===== src/rtl/maze_pkg.sv =====
// Shared definitions for the maze loader and the maze controller.
//   MAZE_ROWS / MAZE_COLS : default maze geometry (rows = memory depth,
//                           cols = row word width, bit 1 = wall)
//   maze_state_e          : loader FSM state encoding
package maze_pkg;

    localparam int MAZE_ROWS = 16;
    localparam int MAZE_COLS = 16;

    typedef enum logic [2:0] {
        IDLE  = 3'd0,
        LOAD  = 3'd1,
        CHECK = 3'd2,
        DONE  = 3'd3,
        ERR   = 3'd4
    } maze_state_e;

endpackage


===== src/rtl/maze_loader_if.sv =====
// Bus bundle between a row source (master) and the maze loader (slave).
//   load_start, din_valid, din [, din_par] : master -> loader
//   din_ready, mem_we, mem_addr, mem_wdata,
//   busy, load_done, load_err              : loader -> master / memory
// Optional macro MAZE_PARITY_EN adds din_par (even parity over din).
interface maze_loader_if #(
    parameter int ROWS = maze_pkg::MAZE_ROWS,
    parameter int COLS = maze_pkg::MAZE_COLS
) ();
    localparam int AW = $clog2(ROWS);

    logic            load_start;
    logic            din_valid;
    logic [COLS-1:0] din;
`ifdef MAZE_PARITY_EN
    logic            din_par;
`endif
    logic            din_ready;
    logic            mem_we;
    logic [AW-1:0]   mem_addr;
    logic [COLS-1:0] mem_wdata;
    logic            busy;
    logic            load_done;
    logic            load_err;

    modport slave (
        input  load_start, din_valid, din,
`ifdef MAZE_PARITY_EN
        input  din_par,
`endif
        output din_ready, mem_we, mem_addr, mem_wdata, busy, load_done, load_err
    );

    modport master (
        output load_start, din_valid, din,
`ifdef MAZE_PARITY_EN
        output din_par,
`endif
        input  din_ready, mem_we, mem_addr, mem_wdata, busy, load_done, load_err
    );
endinterface


===== src/rtl/row_parity.sv =====
// Even-parity check of one maze row.
//   din     : row word
//   din_par : parity bit sent alongside the row
//   par_err : high when din and din_par together have odd parity
// Only instantiated when MAZE_PARITY_EN is defined.
module row_parity #(
    parameter int COLS = 16
) (
    input  logic [COLS-1:0] din,
    input  logic            din_par,
    output logic            par_err
);
    assign par_err = ^{din, din_par};
endmodule


===== src/rtl/maze_loader.sv =====
// Streams ROWS row words into the maze memory and validates the maze.
//   clk      : single clock, rising edge
//   rst      : asynchronous, active-low reset
//   bus      : maze_loader_if.slave (handshake in, memory write port out,
//              busy / load_done / load_err status)
// Optional macro MAZE_PARITY_EN: per-row even parity; a bad row is still
// written but forces the load to end in ERR.
//
// state | meaning
// IDLE  | waiting for load_start after reset
// LOAD  | accepting rows, din_ready high
// CHECK | one cycle: evaluate start/exit cells (and parity flag)
// DONE  | maze valid, load_done held
// ERR   | load rejected, load_err held
module maze_loader
    import maze_pkg::*;
#(
    parameter int ROWS = MAZE_ROWS,
    parameter int COLS = MAZE_COLS
) (
    input  logic          clk,
    input  logic          rst,
    maze_loader_if.slave  bus
);
    localparam int            AW       = $clog2(ROWS);
    localparam logic [AW-1:0] LAST_ROW = AW'(ROWS - 1);

    maze_state_e     state_q, state_d;
    logic [AW-1:0]   row_q, row_d;
    logic            we_q, we_d;
    logic [AW-1:0]   addr_q, addr_d;
    logic [COLS-1:0] wdata_q, wdata_d;
    logic            start_wall_q, start_wall_d;
    logic            exit_wall_q, exit_wall_d;
    logic            xfer;
    logic            par_flag;

    // load_start wins over din_valid, so an abort cycle never writes.
    assign xfer = (state_q == LOAD) && bus.din_valid && !bus.load_start;

`ifdef MAZE_PARITY_EN
    logic par_err;
    logic par_flag_q, par_flag_d;

    row_parity #(.COLS(COLS)) u_row_parity (
        .din     (bus.din),
        .din_par (bus.din_par),
        .par_err (par_err)
    );

    always_comb begin
        par_flag_d = par_flag_q;
        if (bus.load_start) begin
            par_flag_d = 1'b0;
        end else if (xfer && par_err) begin
            par_flag_d = 1'b1;
        end
    end

    always_ff @(posedge clk or negedge rst) begin
        if (!rst) begin
            par_flag_q <= 1'b0;
        end else begin
            par_flag_q <= par_flag_d;
        end
    end

    assign par_flag = par_flag_q;
`else
    assign par_flag = 1'b0;
`endif

    always_comb begin
        state_d      = state_q;
        row_d        = row_q;
        we_d         = 1'b0;
        addr_d       = addr_q;
        wdata_d      = wdata_q;
        start_wall_d = start_wall_q;
        exit_wall_d  = exit_wall_q;

        if (bus.load_start) begin
            state_d = LOAD;
            row_d   = '0;
        end else begin
            case (state_q)
                LOAD: begin
                    if (xfer) begin
                        we_d    = 1'b1;
                        addr_d  = row_q;
                        wdata_d = bus.din;
                        if (row_q == '0) begin
                            start_wall_d = bus.din[0];
                        end
                        // Counter parks on the last row; no further transfer
                        // can happen because LOAD is left here.
                        if (row_q == LAST_ROW) begin
                            exit_wall_d = bus.din[COLS-1];
                            state_d     = CHECK;
                        end else begin
                            row_d = row_q + AW'(1);
                        end
                    end
                end
                CHECK: begin
                    if (start_wall_q || exit_wall_q || par_flag) begin
                        state_d = ERR;
                    end else begin
                        state_d = DONE;
                    end
                end
                default: ;
            endcase
        end
    end

    always_ff @(posedge clk or negedge rst) begin
        if (!rst) begin
            state_q      <= IDLE;
            row_q        <= '0;
            we_q         <= 1'b0;
            addr_q       <= '0;
            wdata_q      <= '0;
            start_wall_q <= 1'b0;
            exit_wall_q  <= 1'b0;
        end else begin
            state_q      <= state_d;
            row_q        <= row_d;
            we_q         <= we_d;
            addr_q       <= addr_d;
            wdata_q      <= wdata_d;
            start_wall_q <= start_wall_d;
            exit_wall_q  <= exit_wall_d;
        end
    end

    assign bus.din_ready = (state_q == LOAD);
    assign bus.busy      = (state_q == LOAD) || (state_q == CHECK);
    assign bus.load_done = (state_q == DONE);
    assign bus.load_err  = (state_q == ERR);
    assign bus.mem_we    = we_q;
    assign bus.mem_addr  = addr_q;
    assign bus.mem_wdata = wdata_q;

endmodule


===== src/flat_wrapper.sv =====
// flat-port wrapper written by rule: the top's interface ports become plain ports
module maze_loader_flat import maze_pkg::*;
#(
    parameter int ROWS = MAZE_ROWS,
    parameter int COLS = MAZE_COLS
)
  (clk, rst, bus_load_start, bus_din_valid, bus_din, bus_din_ready, bus_mem_we, bus_mem_addr, bus_mem_wdata, bus_busy, bus_load_done, bus_load_err);
  maze_loader_if #(.ROWS(ROWS), .COLS(COLS)) bus_i ();
  input  logic clk;
  input  logic rst;
  input wire logic [$bits(bus_i.load_start)-1:0] bus_load_start;
  input wire logic [$bits(bus_i.din_valid)-1:0] bus_din_valid;
  input wire logic [$bits(bus_i.din)-1:0] bus_din;
  output wire logic [$bits(bus_i.din_ready)-1:0] bus_din_ready;
  output wire logic [$bits(bus_i.mem_we)-1:0] bus_mem_we;
  output wire logic [$bits(bus_i.mem_addr)-1:0] bus_mem_addr;
  output wire logic [$bits(bus_i.mem_wdata)-1:0] bus_mem_wdata;
  output wire logic [$bits(bus_i.busy)-1:0] bus_busy;
  output wire logic [$bits(bus_i.load_done)-1:0] bus_load_done;
  output wire logic [$bits(bus_i.load_err)-1:0] bus_load_err;
  assign bus_i.load_start = bus_load_start;
  assign bus_i.din_valid = bus_din_valid;
  assign bus_i.din = bus_din;
  assign bus_din_ready = bus_i.din_ready;
  assign bus_mem_we = bus_i.mem_we;
  assign bus_mem_addr = bus_i.mem_addr;
  assign bus_mem_wdata = bus_i.mem_wdata;
  assign bus_busy = bus_i.busy;
  assign bus_load_done = bus_i.load_done;
  assign bus_load_err = bus_i.load_err;
  maze_loader #(.ROWS(ROWS), .COLS(COLS)) u_core (.clk(clk), .rst(rst), .bus(bus_i));
endmodule

===== config.mk =====
export PLATFORM = asap7
export DESIGN_NAME = maze_loader_flat
export DESIGN_NICKNAME = d
export VERILOG_FILES = /design/src/rtl/maze_pkg.sv /design/src/rtl/maze_loader_if.sv /design/src/rtl/row_parity.sv /design/src/rtl/maze_loader.sv /design/src/flat_wrapper.sv
export SDC_FILE = /design/constraint.sdc
export NUM_CORES = 1
export LEC_CHECK = 0
export BUFFER_PORTS_ARGS = -buffer_cell BUFx4_ASAP7_75t_R
export CORE_MARGIN = 1
export CORE_UTILIZATION = 57
export CORNER = BC
export DETAILED_ROUTE_END_ITERATION = 6
export HOLD_SLACK_MARGIN = 8.0
export PLACE_DENSITY = 0.95
export SYNTH_ARGS = -nofsm -noshare
export SYNTH_HDL_FRONTEND = slang
export SYNTH_SLANG_ARGS = --single-unit

===== constraint.sdc =====
# times in ps, capacitances in fF
create_clock -name clk -period 280 [get_ports clk]
set_input_delay 14 -clock clk [delete_from_list [all_inputs] [get_ports clk]]
set_output_delay 14 -clock clk [all_outputs]
set_load 1 [all_outputs]

==> results.txt, run 1 <==
----------------------------------------------------
[Power]
  Leak pwr ... 14.75 nW
  Worst IR Drop VDD ... 0.004192 V
  Power density normalized to cell area ... 12360 nW/um^2

[Logic synthesis]
  Number of distinct library cells after synthesis ... 27
  Flip-flop and latch count after synthesis ... 30
  Synth Area per Inst ... 0.1459 um^2
  Largest family of logic cells by synthesized area ... simple AND/OR/NAND/NOR gates
  Area share of fa/ha/maj cells after synthesis ... 0%
  Mapped Cells ... 143
  Post-synthesis share of cell area spent on xor and xnor gates ... 0.7687%
  Ys Warns ... 1
  Fraction of the yosys area taken by sequential cells ... 54.51%
  Simple-gate portion of the synthesized area ... 19.92%
  Cell area after synthesis ... 20.86 um^2
  Area fraction in compound gates after synthesis ... 13.91%

[Routing]
  Number of optimization iterations in the first detailed-route pass ... 2
  Final routed wirelength across all metal layers ... 404 um
  DRC Markers ... 0
  Routed via count ... 1589
  Number of violations reported at the end of detailed-routing iteration 0 ... 35
  DRT M2 WL ... 133 um
  DR vias/cell ... 5.595
  Final ANT Viol Nets ... 0
  Post-DR wirelength/cell ... 1.423 um
  Highest routing layer actually used ... M5
  Routed wl M3 ... 203 um
  Sum of M4 wire segment lengths after detailed routing ... 43 um

[Clock network]
  Setup Fix Bufs, Post-CTS ... 0
  Root cell of the clock tree ... BUFx2
  Clock-pin transition on the worst setup and hold timing paths ... 21 ps
  Clock network latency to the later pin of the worst-skew pair ... 36 ps
  TritonCTS clock tree ... built
  # resized after CTS ... 0
  Number of H-tree levels ... 2
  Clock buffers created by TritonCTS ... 5
  Clock Sinks ... 30
  Worst-case clock buffer depth ... 2

[Worst setup path]
  Worst setup slack for register-to-register paths ... 76 ps
  Reg2reg path depth ... 5
  Type of destination of the critical path ... register
  Beginning of the worst register-to-register path ... u_core.state_q[2]
  Start-to-end type of the worst setup path ... register to register
  Maximum fanout along the worst path ... 29
  Arrival time of the worst setup path ... 228 ps
  Endpoint of the worst-slack reg-to-reg timing path ... u_core.start_wall_q
  Critical Path RT ... 304 ps
  Element type at the critical path start ... register

[Timing]
  Minimum hold slack ... 14.42 ps
  Worst-Margin Slew ... 97.78 ps
  Count of pins over their slew limit ... 0
  Final TNS setup ... 0 ps
  Period Utilization, post-route ... 73.00%
  Worst clock skew ... 3.062 ps
  Fmax ... 4892 MHz
  Count of endpoints failing hold in the final timing report ... 0
  Setup repair after global routing missed its margin ... no
  Final Setup Violations ... 0
  Post-route minimum period ... 204.4 ps
  Max_slew headroom ... 69.44%

[Place]
  Detail Placement HPWL ... 270.5 um
  Placed cells ... 254
  RD Place Congestion ... 0.4870
  Total of buffers placed on input and output ports ... 44

[Floorplan]
  Die Width ... 8.050 um
  Die ar. ... 64.80 um^2
  Effective utilization at floorplan ... 58.60%
  Core ar. ... 35.60 um^2
  # rows ... 22
  Boundary pin count ... 45
  Height of the chip ... 8.050 um

[Cells and area]
  Final cell count without fillers ... 284
  Synthesis-to-layout area growth ... 41.37%
  Number of antenna diodes ... 0
  Number of nets at the end of the flow ... 259
  Post-layout utilization of the core ... 82.84%
  Fillcell total ... 146
  Fraction of layout cells with a size suffix above 1 ... 44.17%

[GRT]
  First-pass GRT wire length ... 667 um
  Pin count of the biggest net entering global routing ... 31
  Total grt overflow ... 0
  GRT Util Overall ... 8.083%
  Number of global-route vias before repair ... 1499

[Run status]
  Status ... completed

[Hold path]
  Worst min path class ... input pin to async pin

[Flow run]
  Max-Cap Viols ... 0

----------------------------------------------------
==> stage by stage <==
stage / total power, mW / worst slack, ps / cell area [um^2]
floorplan: 0.1994 / 107.0 / 22.13
global placement: 0.2376 / 84.98 / 27.05
global route: 0.3746 / 69.74 / 29.50
detailed placement: 0.2387 / 82.53 / 27.05
CTS: 0.3643 / 79.94 / 29.42
finish: 0.3646 / 75.59 / 29.50
==> layout by cell type (no fill, tap or decap), types with 2 or more instances in the layout <==
master	n
AND3x1	7
OA21x2	4
OR2x2	2
NAND2x1	4
INVx1	28
TIEHIx1	30
OR3x1	6
AO21x1	16
OAI21x1	2
AOI21x1	3
DFFASRHQNx1	30
OR4x1	2
AND2x2	19
BUFx2	28
BUFx4	44
NOR2x1	3
==> worst max path at each step <==
stage	from	endpoint	slack, ps	cells after the start
after floorplan	u_core.state_q[2]	u_core.row_q[1]	107	7
after global placement	u_core.state_q[2]	u_core.start_wall_q	85	5
after detailed placement	u_core.state_q[2]	u_core.start_wall_q	83	5
after CTS	u_core.state_q[2]	u_core.start_wall_q	80	5
after global routing	u_core.state_q[2]	u_core.bus.mem_wdata[5]	70	5
final	u_core.state_q[2]	u_core.start_wall_q	76	5
==> layout make-up <==
| cell class | instances | area [um^2] | area share, % |
|---|---|---|---|
| Tap cell | 44 | 1.283 | 4.350 |
| Sequential cell | 30 | 11.37 | 38.56 |
| Clock buffer | 8 | 0.8456 | 2.867 |
| Multi-Input combinational cell | 76 | 7.217 | 24.47 |
| Timing Repair Buffer | 67 | 6.182 | 20.96 |
| Tie cell | 30 | 1.312 | 4.449 |
| Inverter | 29 | 1.283 | 4.350 |
==> Yosys cell counts <==
library cell	instances	share of area (%)
DFFASRHQNx1	30	55
INVx1	28	5.9
AND2x2	19	8.0
AO21x1	16	6.7
AND3x1	7	2.9
OR3x1	6	2.5
NAND2x1	4	1.7
OA21x2	4	2.0
AOI21x1	3	1.7
BUFx6f	3	2.1
NOR2x1	3	1.3
BUFx3	2	0.84
OAI21x1	2	1.1
OR2x2	2	0.84
OR4x1	2	0.98
AND4x1	1	0.49
AO21x2	1	0.49
AO221x1	1	0.70
AOI22x1	1	0.70
BUFx12f	1	1.3
BUFx2	1	0.35
INVx2	1	0.28
NAND2x2	1	0.70
OA211x2	1	0.56
OR4x2	1	0.56
TIEHIx1	1	0.21
XOR2x2	1	0.77
==> logic make-up after synthesis <==
| family | count (synthesis) |
|---|---|
| xor gates and xnor gates | 1 |
| and+or+nand+nor | 46 |
| AOI/OAI and AO/OA | 29 |
| DFF | 30 |
| buffers and inverters | 36 |
| other | 1 |
==> flip-flops by register name, indices dropped and copies added, names as in the netlist <==
signal / cells
u_core.exit_wall_q: 1
u_core.row_q: 4
u_core.bus.mem_addr: 4
u_core.state_q: 3
u_core.bus.mem_we: 1
u_core.start_wall_q: 1
u_core.bus.mem_wdata: 16
==> layer usage <==
metal | up-vias | track usage [%]
M7 | - | 0
M6 | 0 | 0
M5 | 0 | 3.305
M4 | 34 | 4.028
M3 | 117 | 17.05
M2 | 831 | 15.29
M1 | 607 | -
==> what timing repair did <==
| action | in CTS | in global routing |
|---|---|---|
| hold endpoints to repair | 53 | 1 |
| hold buffers | 21 | 1 |
| setup endpoints to repair | 0 | 0 |
==> report_power, final <==
part	internal [mW]	switching, mW
logic	0.0552	0.0385
clock network	0.0684	0.0538
registers	0.142	0.00703
total	0.265	0.0992
==> worst max-delay path, stage by stage (launching register included) <==
cell and delay, ps:
DFFASRHQNx1 64, NAND2x2 12, OR4x2 35, INVx2 33, AND3x1 26, OR2x2 14
(Power assumes the default switching activity.)
==> run 2, diff against run 1 <==
--- a/config.mk
+++ b/config.mk
@@ -7,11 +7,11 @@
 export LEC_CHECK = 0
 export BUFFER_PORTS_ARGS = -buffer_cell BUFx4_ASAP7_75t_R
 export CORE_MARGIN = 1
-export CORE_UTILIZATION = 57
+export CORE_UTILIZATION = 47
 export CORNER = BC
 export DETAILED_ROUTE_END_ITERATION = 6
 export HOLD_SLACK_MARGIN = 8.0
-export PLACE_DENSITY = 0.95
+export PLACE_DENSITY = 0.85
 export SYNTH_ARGS = -nofsm -noshare
 export SYNTH_HDL_FRONTEND = slang
 export SYNTH_SLANG_ARGS = --single-unit
==> constraint.sdc (replaced) <==
# times in ps, capacitances in fF
create_clock -name clk -period 177 [get_ports clk]
set_input_delay 8.85 -clock clk [delete_from_list [all_inputs] [get_ports clk]]
set_output_delay 8.85 -clock clk [all_outputs]
set_load 1 [all_outputs]
==> run 2 against run 1 <==
  * Clock-buffer cell count fell by 2
  * Sequential share of layout area down 1.2 points
  * Sequential cell count unchanged
  * Total power increased by 48%
  * Fmax rose by 19%
  * Final area up 3.1%
  * Utilization shrank 12 points
  * Clock skew is 0.32 ps lower
  * Die area increased by 16%
  * Combinational power increased by 64%
  * Clock power up 23%
  * Critical path depth is the same
  * Critical path type unchanged
  * Largest cell class unchanged
==> results.txt, run 2 (same netlist as run 1, synthesis figures left out) <==
----------------------------------------------------
[Power]
  Cell-internal power ... 382.0 uW (was 265.4 uW)
  Clk network pwr share ... 27.9% (was 33.5%)
  Reg power frac ... 43.4% (was 40.8%)
  Worst IR Drop VDD ... 0.003997 V (was 0.004192 V)
  Power spent charging and discharging nets ... 155.9 uW (was 99.24 uW)
  Fraction of power consumed by combinational cells ... 28.7% (was 25.7%)
  Leak pwr ... 15.94 nW (was 14.75 nW)
  Power density normalized to cell area ... 17690 nW/um^2 (was 12360 nW/um^2)
  Sw Ratio ... 28.98% (was 27.22%)
  Post-layout total power ... 538.0 uW (was 364.6 uW)

[Cells and area]
  Number of antenna diodes ... 0 (unchanged)
  Post-layout utilization of the core ... 71.24% (was 82.84%)
  Number of flip-flops under the largest register name ... 16 (unchanged)
  Fraction of layout cells with a size suffix above 1 ... 46.18% (was 44.17%)
  Number of nets at the end of the flow ... 269 (was 259)
  Synthesis-to-layout area growth ... 45.77% (was 41.37%)
  Most common library cell in the layout ignoring fill and taps ... BUFx4 (unchanged)
  Commonest non-fill, non-tap cells in the layout ... 44 x BUFx4, 30 x DFFASRHQNx1, 30 x TIEHIx1, 28 x INVx1, 28 x BUFx2 (unchanged)

[Flow run]
  Max-Cap Viols ... 0 (unchanged)

[Worst setup path]
  Highest cell delay on the worst timing path ... 52 ps (was 64 ps)
  Element type at the critical path start ... register (unchanged)
  Endpoint of the worst-slack reg-to-reg timing path ... u_core.row_q[0] (was u_core.start_wall_q)
  Critical Path RT ... 209 ps (was 304 ps)
  Start-to-end type of the worst setup path ... register to register (unchanged)
  Maximum fanout along the worst path ... 11 (was 29)
  Cells along the critical path ... NAND2x2 > OR4x2 > BUFx6f > OR3x1 > OA211x2 (was NAND2x2 > OR4x2 > INVx2 > AND3x1 > OR2x2)
  Worst setup slack for register-to-register paths ... 5 ps (was 76 ps)
  Max stage delay cell, worst path ... DFFASRHQNx1 (unchanged)
  Beginning of the worst register-to-register path ... u_core.state_q[1] (was u_core.state_q[2])
  Reg2reg path depth ... 5 (unchanged)
  Arrival time of the worst setup path ... 205 ps (was 228 ps)
  Type of destination of the critical path ... register (unchanged)

[GRT]
  First-pass GRT wire length ... 660 um (was 667 um)
  GRT Util Overall ... 6.954% (was 8.083%)
  Total grt overflow ... 0 (unchanged)
  Pin count of the biggest net entering global routing ... 31 (unchanged)
  Number of global-route vias before repair ... 1532 (was 1499)

[Timing]
  Count of endpoints failing hold in the final timing report ... 0 (unchanged)
  Post-route minimum period ... 172.3 ps (was 204.4 ps)
  Count of pins over their slew limit ... 0 (unchanged)
  Setup repair after global routing missed its margin ... no (unchanged)
  Fmax ... 5802 MHz (was 4892 MHz)
  Worst clock skew ... 2.742 ps (was 3.062 ps)
  Worst-Margin Slew ... 91.04 ps (was 97.78 ps)
  Final Setup Violations ... 0 (unchanged)
  Max_slew headroom ... 71.55% (was 69.44%)
  Final TNS setup ... 0 ps (unchanged)
  Period Utilization, post-route ... 97.37% (was 73.00%)
  Minimum hold slack ... 10.77 ps (was 14.42 ps)

[Run status]
  Status ... completed (unchanged)

[Floorplan]
  Boundary pin count ... 45 (unchanged)
  Core ar. ... 42.69 um^2 (was 35.60 um^2)
  Height of the chip ... 8.662 um (was 8.050 um)
  Die ar. ... 75.03 um^2 (was 64.80 um^2)
  Die Width ... 8.662 um (was 8.050 um)
  # rows ... 24 (was 22)
  Effective utilization at floorplan ... 48.87% (was 58.60%)

[Routing]
  Routed via count ... 1581 (was 1589)
  Final ANT Viol Nets ... 0 (unchanged)
  Number of violations reported at the end of detailed-routing iteration 0 ... 23 (was 35)
  Number of optimization iterations in the first detailed-route pass ... 3 (was 2)
  Final routed wirelength across all metal layers ... 400 um (was 404 um)
  Post-DR wirelength/cell ... 1.347 um (was 1.423 um)
  DRC Markers ... 0 (unchanged)
  DR vias/cell ... 5.323 (was 5.595)

[Clock network]
  Clock buffers created by TritonCTS ... 5 (unchanged)
  Root cell of the clock tree ... BUFx2 (unchanged)
  Clock-pin transition on the worst setup and hold timing paths ... 21 ps (about the same)
  TritonCTS clock tree ... built (unchanged)
  Clock Sinks ... 30 (unchanged)
  Setup Fix Bufs, Post-CTS ... 0 (unchanged)
  Clock network latency to the later pin of the worst-skew pair ... 36 ps (about the same)
  Worst-case clock buffer depth ... 2 (unchanged)
  Number of H-tree levels ... 2 (unchanged)

[Place]
  Total of buffers placed on input and output ports ... 44 (unchanged)
  RD Place Congestion ... 0.4950 (was 0.4870)
  Detail Placement HPWL ... 287.2 um (was 270.5 um)

[Hold path]
  Worst min path class ... input pin to register (was input pin to async pin)
  Hold Path Stages ... 4
  Sink of the worst hold path ... u_core.start_wall_q
  Hold Path Origin ... bus_din[0]

----------------------------------------------------
[run 2: through the flow]
stage | area [um^2] | worst slack (ps) | instances
2_1_floorplan | 22.13 | 3.976 | 172
3_3_place_gp | 28.07 | 7.512 | 267
3_5_place_dp | 28.07 | 5.256 | 267
4_1_cts | 30.28 | 2.313 | 296
5_1_grt | 30.41 | 1.125 | 297
6_report | 30.41 | 4.658 | 297
[run 2: layer usage]
| metal | part of all wire, % | GRT usage (%) | vias up | wire (um) |
|---|---|---|---|---|
| M2 | 36 | 14.43 | 832 | 144 |
| M1 | - | - | 626 | - |
| M4 | 12 | 3.484 | 23 | 46 |
| M5 | 4.0 | 2.395 | 0 | 16 |
| M6 | 0 | 0 | 0 | 0 |
| M7 | 0 | 0 | - | 0 |
| M3 | 48 | 13.72 | 100 | 193 |
[run 2: what timing repair did]
item,in CTS,in global routing
endpoints found under the setup margin,0,6
resized for setup,0,2
hold buffers,22,0
endpoints found under the hold margin,54,0
[run 2: area by class of cell]
class                      count  area (um^2)
timing repair buffer          77        7.217
clock inverter                 1      0.07290
multi-input combinational     76        7.217
fill                         214        12.28
tap                           48        1.400
sequential                    30        11.37
tie                           30        1.312
clock buffer                   6       0.5395
inverter                      29        1.283
[run 2: worst max path at each step]
stage,to,slack (ps),depth (start not counted),startpoint
after global placement,u_core.row_q[0],8,5,u_core.state_q[2]
after CTS,u_core.row_q[0],2,5,u_core.state_q[2]
after global routing,u_core.start_wall_q,1,6,u_core.state_q[2]
final,u_core.row_q[0],5,5,u_core.state_q[1]
after floorplan,u_core.row_q[1],4,7,u_core.state_q[2]
after detailed placement,u_core.row_q[0],5,5,u_core.state_q[2]
[run 2: worst max-delay path: cells and delay by family (launching register included)]
family	cells	cell delay [ps]
flops	1	52
simple gates	3	69
buf+inv	1	18
compound gates	1	26
[run 2: power by group through the flow]
stage	clock [mW]	sequential [mW]	combinational, mW
after CTS	0.152	0.234	0.154
final	0.150	0.233	0.154
after floorplan	0	0.240	0.0758
after global routing	0.158	0.235	0.162
after detailed placement	0	0.239	0.142
after global placement	0	0.239	0.142
